<file path="config.mk">
export PLATFORM = ihp-sg13g2
export DESIGN_NAME = fetch_stage
export DESIGN_NICKNAME = d
export VERILOG_FILES = /design/src/rtl/fetch_stage.sv
export SDC_FILE = /design/constraint.sdc
export NUM_CORES = 1
export LEC_CHECK = 0
export ABC_AREA = 1
export BUFFER_PORTS_ARGS = -buffer_cell sg13g2_buf_1
export CORE_MARGIN = 17
export CORE_UTILIZATION = 49
export DETAILED_ROUTE_END_ITERATION = 10
export GPL_ROUTABILITY_DRIVEN = 0
export MAX_ROUTING_LAYER = Metal4
export PLACE_DENSITY = 0.87
export SYNTH_ARGS = -nofsm -noshare
export SYNTH_HDL_FRONTEND = slang
export SYNTH_SLANG_ARGS = --single-unit
</file>
<file path="constraint.sdc">
create_clock -name clk -period 2.6 [get_ports clk]
set_input_delay 0.52 -clock clk [delete_from_list [all_inputs] [get_ports clk]]
set_output_delay 0.52 -clock clk [all_outputs]
set_load 0.02 [all_outputs]
</file>
<file path="src/rtl/fetch_stage.sv">
// fetch_stage: owns the PC, one-outstanding imem fetch, single-entry slot to decode.
// Optional perf counters enabled by defining FETCH_PERF_EN.
module fetch_stage #(
    parameter logic [31:0] RESET_PC  = 32'h0000_2000,
    parameter logic [31:0] NOP_INSTR = 32'h0000_0013
) (
    input  logic        clk,
    input  logic        rst_n,
    output logic        imem_req_valid,
    input  logic        imem_req_ready,
    output logic [31:0] imem_addr,
    input  logic        imem_resp_valid,
    input  logic [31:0] imem_resp_data,
    input  logic [1:0]  bubble,
    input  logic        stall,
    input  logic        redirect_valid,
    input  logic [31:0] redirect_pc,
    output logic [31:0] instr,
    output logic [31:0] instr_pc,
    output logic        instr_valid,
    output logic [31:0] perf_fetch_cnt,
    output logic [31:0] perf_bubble_cnt
);

    typedef enum logic [1:0] {
        S_REQ,
        S_WAIT,
        S_DROP
    } state_t;

    state_t      state;
    state_t      state_nx;
    logic [31:0] pc;
    logic [31:0] instr_q;
    logic        valid_q;
    logic [1:0]  bubble_cnt;
    logic        hold;
    logic        advance;
    logic        slot_free;
    logic        req_fire;
    logic        capture;
    logic        unused;

    assign unused    = ^redirect_pc[1:0];
    assign hold      = stall | (valid_q & ((bubble_cnt != 2'd0) | (bubble != 2'd0)));
    assign advance   = valid_q & ~hold;
    assign slot_free = ~valid_q | advance;
    assign req_fire  = imem_req_valid & imem_req_ready;
    assign capture   = (state == S_WAIT) & imem_resp_valid & ~redirect_valid;

    assign imem_addr   = pc;
    assign instr_valid = valid_q;
    assign instr       = valid_q ? instr_q : NOP_INSTR;

    always_ff @(posedge clk or negedge rst_n) begin
        if (!rst_n) begin
            state <= S_REQ;
        end else begin
            state <= state_nx;
        end
    end

    // A response still in flight at redirect time belongs to a flushed PC.
    always_comb begin
        state_nx = state;
        unique case (state)
            S_REQ: begin
                if (req_fire) begin
                    state_nx = redirect_valid ? S_DROP : S_WAIT;
                end
            end
            S_WAIT: begin
                if (imem_resp_valid) begin
                    state_nx = S_REQ;
                end else if (redirect_valid) begin
                    state_nx = S_DROP;
                end
            end
            S_DROP: begin
                if (imem_resp_valid) begin
                    state_nx = S_REQ;
                end
            end
            default: state_nx = S_REQ;
        endcase
    end

    always_comb begin
        imem_req_valid = 1'b0;
        if (state == S_REQ) begin
            imem_req_valid = rst_n & slot_free & ~stall & ~redirect_valid;
        end
    end

    always_ff @(posedge clk or negedge rst_n) begin
        if (!rst_n) begin
            pc         <= RESET_PC;
            instr_q    <= NOP_INSTR;
            instr_pc   <= 32'd0;
            valid_q    <= 1'b0;
            bubble_cnt <= 2'd0;
        end else if (redirect_valid) begin
            pc         <= {redirect_pc[31:2], 2'b00};
            valid_q    <= 1'b0;
            bubble_cnt <= 2'd0;
        end else begin
            if (capture) begin
                instr_q  <= imem_resp_data;
                instr_pc <= pc;
                valid_q  <= 1'b1;
                pc       <= pc + 32'd4;
            end else if (advance) begin
                valid_q <= 1'b0;
            end
            // Counter holds bubble-1 so the slot stays put exactly `bubble` cycles.
            if (!stall) begin
                if (bubble_cnt != 2'd0) begin
                    bubble_cnt <= bubble_cnt - 2'd1;
                end else if (valid_q && (bubble != 2'd0)) begin
                    bubble_cnt <= bubble - 2'd1;
                end
            end
        end
    end

`ifdef FETCH_PERF_EN
    logic [31:0] fetch_cnt_q;
    logic [31:0] bub_cnt_q;

    always_ff @(posedge clk or negedge rst_n) begin
        if (!rst_n) begin
            fetch_cnt_q <= 32'd0;
            bub_cnt_q   <= 32'd0;
        end else begin
            if (capture) begin
                fetch_cnt_q <= fetch_cnt_q + 32'd1;
            end
            if (valid_q & ~stall & ((bubble != 2'd0) | (bubble_cnt != 2'd0))) begin
                bub_cnt_q <= bub_cnt_q + 32'd1;
            end
        end
    end

    assign perf_fetch_cnt  = fetch_cnt_q;
    assign perf_bubble_cnt = bub_cnt_q;
`else
    assign perf_fetch_cnt  = 32'd0;
    assign perf_bubble_cnt = 32'd0;
`endif

endmodule

</file>
==> summary.txt, run 1 <==
STATUS
--------------------------------------------------------------------------------
Outcome ........................................................... finished with violations
Failing checks .................................................... max-fanout violations

FINAL LAYOUT
--------------------------------------------------------------------------------
Final design area excluding fillers ...............................    10800 µm²
Layout cell share with drive strength beyond 1 ....................        4.42%
Diode count .......................................................            0
Final #Nets .......................................................          873
Area growth from synthesis to final layout ........................        21.6%

ROUTING
--------------------------------------------------------------------------------
Count of vias placed by the detailed router .......................         4116
DR WL Metal3 ......................................................      9040 µm
Post-route ant nets ...............................................            0
Iteration count of the initial detailed-routing pass ..............            4
Detailed Route WL .................................................     18900 µm
Detailed-routed wire length on Metal4 .............................       151 µm
Wire length the detailed router placed on Metal2 ..................      9700 µm
# DRC .............................................................            0
Via count normalized by instance count ............................         5.06
Initial detailed-routing violation count ..........................          186
Uppermost layer routed ............................................       Metal4
Average wire length per cell after detail routing .................      23.2 µm

PWR
--------------------------------------------------------------------------------
Max VDD drop ......................................................      4.26 mV
Power density over cell area ......................................   384 nW/µm²
Reported leakage power ............................................       487 nW

STA
--------------------------------------------------------------------------------
Post-layout worst setup margin ....................................     0.216 ns
Clock period minus worst slack ....................................      2.38 ns
Fmax ..............................................................      419 MHz
Pins over their fanout limit ......................................            1
Slew margin rel. ..................................................        86.3%
Worst Hold Margin .................................................     0.299 ns
Share of the cycle needed by the critical path after routing ......        91.7%
Worst slew pin tran ...............................................     0.343 ns
Setup Skew ........................................................   0.00539 ns
Setup violators final .............................................            0
Max-slew violation count ..........................................            0
Final hold violations .............................................            0

LOGIC SYNTHESIS
--------------------------------------------------------------------------------
Mean instance size in the synthesized netlist .....................     15.1 µm²
Fraction of post-synthesis cell area in the top cell type by area .        53.6%
FF+latch count, synth .............................................           97
Cell taking the most area after synthesis .........................     dfrbpq_1
Ys flop type ......................................................     dfrbpq_1
Total number of yosys warnings ....................................            1
Cell variety after synth ..........................................           23
Share of the yosys chip area belonging to registers ...............        53.6%
Area of the mapped netlist ........................................     8860 µm²
Top cells by instance count after synthesis ....................... nand2_1, dfrbpq_1, buf_1
Leading post-synthesis cells by cell area ......................... dfrbpq_1, nand2_1, buf_1, mux2_1, nand3_1
Most frequently used cell type in the post-synthesis netlist ......      nand2_1
Cell count after synthesis ........................................          588

CLOCKING
--------------------------------------------------------------------------------
Number of CTS-inserted buffers ....................................           17
Clk root buf ......................................................        buf_4
Clock Pin Slew Worst Setup and Hold Paths .........................      0.04 ns
Resized Gates After CTS ...........................................            0
Number of levels the H-tree was split into ........................            4
Cts hold-fix bufs .................................................            0
Deepest clock path buffer count ...................................            2
Clk Latency, worst-skew pair ......................................      0.33 ns
CTS tree ..........................................................         done
Clock tree sinks ..................................................           97

FLOORPLANNING
--------------------------------------------------------------------------------
Die Outline Area ..................................................    28400 µm²
Floorplan die height ..............................................       168 µm
Die extent in x ...................................................       168 µm
Inserted tap cell count ...........................................            0
Core Rows .........................................................           35
Initial standard-cell utilization of the core .....................        50.0%
Total I/O pin count ...............................................          234
Placeable core region .............................................    17700 µm²

PLACED DESIGN
--------------------------------------------------------------------------------
Count of input and output buffers .................................          163
Placed cell areas .................................................    10200 µm²
Worst setup timing slack at the placement stage ...................    0.0685 ns
Detailed-placement wirelength estimate ............................     15600 µm

CRITICAL PATH
--------------------------------------------------------------------------------
Type of origin of the critical path ...............................    flip-flop
Class of the most critical setup path .............................   reg -> reg
Endpoint kind of the worst setup timing path ......................    flip-flop
Crit path DAT .....................................................      2.60 ns
Max Fanout on Critical Path .......................................            6
Setup crit start .................................................. imem_addr[3]$_DFFE_PN0P_
FF-to-FF Start .................................................... imem_addr[3]$_DFFE_PN0P_
Critical Path End ................................................. imem_addr[28]$_DFFE_PN0P_
Flop2flop setup slack .............................................      0.22 ns
Path depth of the worst reg2reg path ..............................           16
End of the worst register-to-register path ........................ imem_addr[28]$_DFFE_PN0P_
Data required time of the worst path ..............................      2.81 ns

GLOBAL ROUTING
--------------------------------------------------------------------------------
Total gr overflow .................................................            0
Total routing usage reported by global routing ....................        12.4%
Wire length of the first global-routing pass ......................     28900 µm
Maximum number of pins on one net before global-route repair ......           17
Number of global-route vias before repair .........................         4321
Antenna violations before repair ..................................            0

RUN
--------------------------------------------------------------------------------
Number of max-cap violations ......................................            0

HOLD PATH
--------------------------------------------------------------------------------
Hold path startpoint .............................................. instr_pc[2]$_DFFE_PN0P_
Class of the tightest hold or removal check .......................   reg -> reg

[critical path: stages, from the launching register on]
cell      delay (ns)
dfrbpq_1        0.21
nand2_2         0.11
nor3_2          0.10
nand4_1         0.18
nor3_2          0.21
nand4_1         0.15
buf_2           0.13
nor3_2          0.08
nand4_1         0.10
buf_2           0.11
nor3_2          0.11
nand4_1         0.12
buf_2           0.11
nor3_2          0.16
nand3_1         0.19
o21ai_1         0.14
o21ai_1         0.07
[cells in the final DEF, fill, tap and decap left out]
master,instances
nand3_1,49
nor3_2,5
mux2_1,33
nand4_1,5
nor3_1,4
a221oi_1,1
buf_2,7
inv_2,3
nand2b_1,3
dfrbpq_1,97
mux2_2,1
inv_1,92
tielo,68
nand3b_1,1
a21oi_2,1
nand2_2,1
nand2_1,110
a21oi_1,35
buf_4,1
buf_1,210
nor2_1,47
xnor2_1,1
nor4_1,2
a22oi_1,6
o21ai_1,14
buf_8,17
[cell families (layout without fill, tap and decap cells)]
logic type      count (synthesis)  in the layout  synth area share, %
compound gates                 57             57                 6.08
simple gates                  227            227                 20.6
other cells                     1             68               0.0819
mux                            34             34                 6.98
buf+inv                       171            330                 12.4
flops                          97             97                 53.6
xor+xnor                        1              1                0.164
[timing repair]
| item | in CTS | in global routing |
|---|---|---|
| endpoints found under the hold margin | 0 | 0 |
| endpoints found under the setup margin | 0 | 7 |
| setup buffers | 0 | 6 |
[final cells by class]
class,instances,area [µm²]
multi-input cells,319,3000
clock buffers,17,392
inverters,80,441
clock inverters,15,81.6
flip-flops and latches,97,4750
repair buffers,218,1610
fillers,941,6950
tie cells,68,494
[metrics by stage]
step	power (mW)	std cells	setup TNS, ns	utilization [%]
finish	4.13	814	0	60.8
global route	4.30	814	-0.0797	60.8
CTS	4.16	808	0	60.5
detailed placement	3.29	776	0	57.8
global placement	3.26	776	0	57.8
floorplan	3.03	655	0	-
[sequential cells by signal (all words and copies together), names as in the netlist]
signal and cells:
instr_pc 30, state 2, instr_valid 1, instr_q 32, bubble_cnt 2, imem_addr 30
[layer usage]
| layer | vias up | track usage (%) |
|---|---|---|
| Metal5 | - | - |
| Metal4 | 0 | 0 |
| Metal3 | 36 | 14.8 |
| Metal2 | 1826 | 21.7 |
| Metal1 | 2254 | - |
[worst min path at each step]
stage	endpoint	slack, ns	depth (start not counted)
floorplan	instr_pc[13]$_DFFE_PN0P_	0.26	1
global placement	instr_pc[2]$_DFFE_PN0P_	0.28	2
detailed placement	instr_pc[13]$_DFFE_PN0P_	0.27	1
CTS	instr_pc[2]$_DFFE_PN0P_	0.30	2
global route	instr_q[1]$_DFFE_PN1P_	0.29	2
finish	instr_pc[2]$_DFFE_PN0P_	0.30	2
[power by group]
part | switching (mW) | internal (mW) | total [mW]
logic | 0.402 | 0.238 | 0.640
registers | 0.133 | 2.49 | 2.63
clock network | 0.383 | 0.481 | 0.865
total | 0.918 | 3.21 | 4.13
Power figures use the tool's default switching activity.
==> inputs of run 2 (changes only) <==
SLEW_MARGIN = 20   (was not set)
clock period = 2.2 ns   (was 2.6 ns; I/O delays follow)
==> summary.txt, run 2 (same netlist as run 1, synthesis figures left out) <==
FINAL LAYOUT
---------------------------------------------------------------------------
Most used cells in the layout excluding fill and tap cells ... buf_1, nand2_1, dfrbpq_1
Area growth from synthesis to final layout ...................        23.1%
Most common cell after layout, fill and taps aside ...........        buf_1
Reg with most FFs ............................................      instr_q
Layout cell share with drive strength beyond 1 ...............        5.58%
Final #Nets ..................................................          883
Utilization after layout .....................................        61.6%
Diode count ..................................................            0
Flip-flop count of the largest register after layout .........           32

CRITICAL PATH
---------------------------------------------------------------------------
Type of origin of the critical path ..........................    flip-flop
Crit-path cells .............................................. nand2_2 -> nor3_2 -> nand4_1 -> nor3_2 -> nand4_1 -> nor3_2 -> nand4_1 -> nor3_2 -> nand4_1 -> buf_2 -> nor3_2 -> buf_2 -> nand3_1 -> nand2_1 -> nand3_1 -> nand2_1 -> nand2_1
Data required time of the worst path .........................      2.41 ns
Endpoint kind of the worst setup timing path .................    flip-flop
Crit path DAT ................................................      2.38 ns
Most repeated library cell on the critical path ..............       nor3_2
Buffer and inverter count on the worst path ..................            2
Maximum cell stage delay along the critical path .............      0.21 ns
Critical-path cell with the highest stage delay ..............     dfrbpq_2
Class of the most critical setup path ........................   reg -> reg
Kind of cell adding the most delay to the critical path ...... simple AND/OR/NAND/NOR gates
Max Fanout on Critical Path ..................................            4

CLOCKING
---------------------------------------------------------------------------
Clock tree sinks .............................................           97
Cts hold-fix bufs ............................................            0
Clk root buf .................................................        buf_4
Clk Latency, worst-skew pair .................................      0.33 ns
Deepest clock path buffer count ..............................            2
Number of CTS-inserted buffers ...............................           17
CTS tree .....................................................         done
Number of levels the H-tree was split into ...................            4
Clock Pin Slew Worst Setup and Hold Paths ....................      0.04 ns

STA
---------------------------------------------------------------------------
Setup violators final ........................................            0
Final hold violations ........................................            0
Fmax .........................................................      461 MHz
Max-slew violation count .....................................            0
Setup Skew ...................................................   0.00355 ns
Post-layout worst setup margin ...............................    0.0297 ns
Worst slew pin tran ..........................................     0.519 ns
Clock period minus worst slack ...............................      2.17 ns
Slew margin rel. .............................................        79.3%
Pins over their fanout limit .................................            1
Fin Setup TNS ................................................         0 ns
Share of the cycle needed by the critical path after routing .        98.6%
Setup repair after global routing missed its margin ..........         true

ROUTING
---------------------------------------------------------------------------
Initial detailed-routing violation count .....................          183
# DRC ........................................................            0
Count of vias placed by the detailed router ..................         4196
Via count normalized by instance count .......................         5.09
Post-route ant nets ..........................................            0
Detailed Route WL ............................................     19400 µm
Average wire length per cell after detail routing ............      23.6 µm
Iteration count of the initial detailed-routing pass .........            4

PWR
---------------------------------------------------------------------------
Reported leakage power .......................................       477 nW
Max VDD drop .................................................      6.53 mV
Power density over cell area .................................   448 nW/µm²
Switching power total ........................................      1.09 mW
Cell internal pwr ............................................      3.80 mW
Part of the power in registers ...............................        63.5%
Switching fraction of total power ............................        22.2%
Clk network pwr share ........................................        20.9%
Relative contribution of combinational cells to total power ..        15.6%

GLOBAL ROUTING
---------------------------------------------------------------------------
Wire length of the first global-routing pass .................     29700 µm
Number of global-route vias before repair ....................         4412
Total routing usage reported by global routing ...............        12.7%
Antenna violations before repair .............................            0
Total gr overflow ............................................            0
Maximum number of pins on one net before global-route repair .           17

FLOORPLANNING
---------------------------------------------------------------------------
Floorplan die height .........................................       168 µm
Die extent in x ..............................................       168 µm
Core Rows ....................................................           35
Inserted tap cell count ......................................            0
Die Outline Area .............................................    28400 µm²
Initial standard-cell utilization of the core ................        50.0%
Placeable core region ........................................    17700 µm²
Total I/O pin count ..........................................          234

RUN
---------------------------------------------------------------------------
Number of max-cap violations .................................            0

STATUS
---------------------------------------------------------------------------
Outcome ...................................................... finished with violations
Failing checks ............................................... max-fanout violations

HOLD PATH
---------------------------------------------------------------------------
Class of the tightest hold or removal check ..................    in -> reg

PLACED DESIGN
---------------------------------------------------------------------------
Count of input and output buffers ............................          163
Detailed-placement wirelength estimate .......................     16000 µm
Worst setup timing slack at the placement stage ..............   -0.0563 ns

-- run 2: cell types whose count changed in the layout (fill, tap and decap cells not counted), sizes merged --
cell / before / now
buf: 235 / 245
-- run 2: timing repair --
item | 4_1_cts | 5_1_grt
hold endpoints to repair | 0 | 0
setup endpoints to repair | 3 | 6
pin swaps | 1 | 6
gates resized for setup | 0 | 0
setup buffers | 2 | 9
-- run 2: area by class of cell --
type,instances,area (µm²)
repair buffers,228,1740
clock buffers,17,392
multi-input cells,319,3000
fillers,952,6810
flip-flops and latches,97,4760
tie cells,68,494
inverters,80,441
clock inverters,15,81.6
-- run 2: worst register-to-register path: stages (launching register included) --
cell	delay (ns)
dfrbpq_2	0.21
nand2_2	0.09
nor3_2	0.11
nand4_1	0.19
nor3_2	0.13
nand4_1	0.17
nor3_2	0.12
nand4_1	0.17
nor3_2	0.12
nand4_1	0.10
buf_2	0.11
nor3_2	0.13
buf_2	0.12
nand3_1	0.09
nand2_1	0.05
nand3_1	0.07
nand2_1	0.04
nand2_1	0.04
-- run 2: through the flow --
stage	power (mW)	hold slack, ns	area [µm²]	instances
after floorplan	3.59	0.261	9360	655
after global placement	3.86	0.280	10300	780
after detailed placement	3.89	0.283	10400	781
after CTS	4.92	0.241	10800	815
after global routing	5.09	0.226	10900	824
final	4.89	0.253	10900	824
-- run 2: path summary, 6_finish.rpt --
check	start	endpoint	slack, ns	depth (start not counted)
min	imem_resp_data[1]	instr_q[1]$_DFFE_PN1P_	0.25	2
max reg2reg	imem_addr[3]$_DFFE_PN0P_	imem_addr[31]$_DFFE_PN0P_	0.03	17
min in group asynchronous	rst_n	instr_q[3]$_DFFE_PN0P_	0.34	1
max	imem_addr[3]$_DFFE_PN0P_	imem_addr[31]$_DFFE_PN0P_	0.03	17
min reg2reg	instr_pc[2]$_DFFE_PN0P_	instr_pc[2]$_DFFE_PN0P_	0.29	2
max in group asynchronous	rst_n	instr_pc[28]$_DFFE_PN0P_	1.01	5
-- run 2: power by group through the flow --
stage,sequential (mW),combinational [mW],clock (mW)
finish,3.10,0.764,1.02
global route,3.14,0.838,1.11
CTS,3.11,0.766,1.05
detailed placement,3.13,0.763,0
global placement,3.12,0.744,0
floorplan,3.24,0.347,0
-- run 2: routing by layer --
layer	global-route usage, %	routed length (µm)
Metal3	15.8	9470
Metal2	21.3	9760
Metal4	0	203
Metal5	-	0
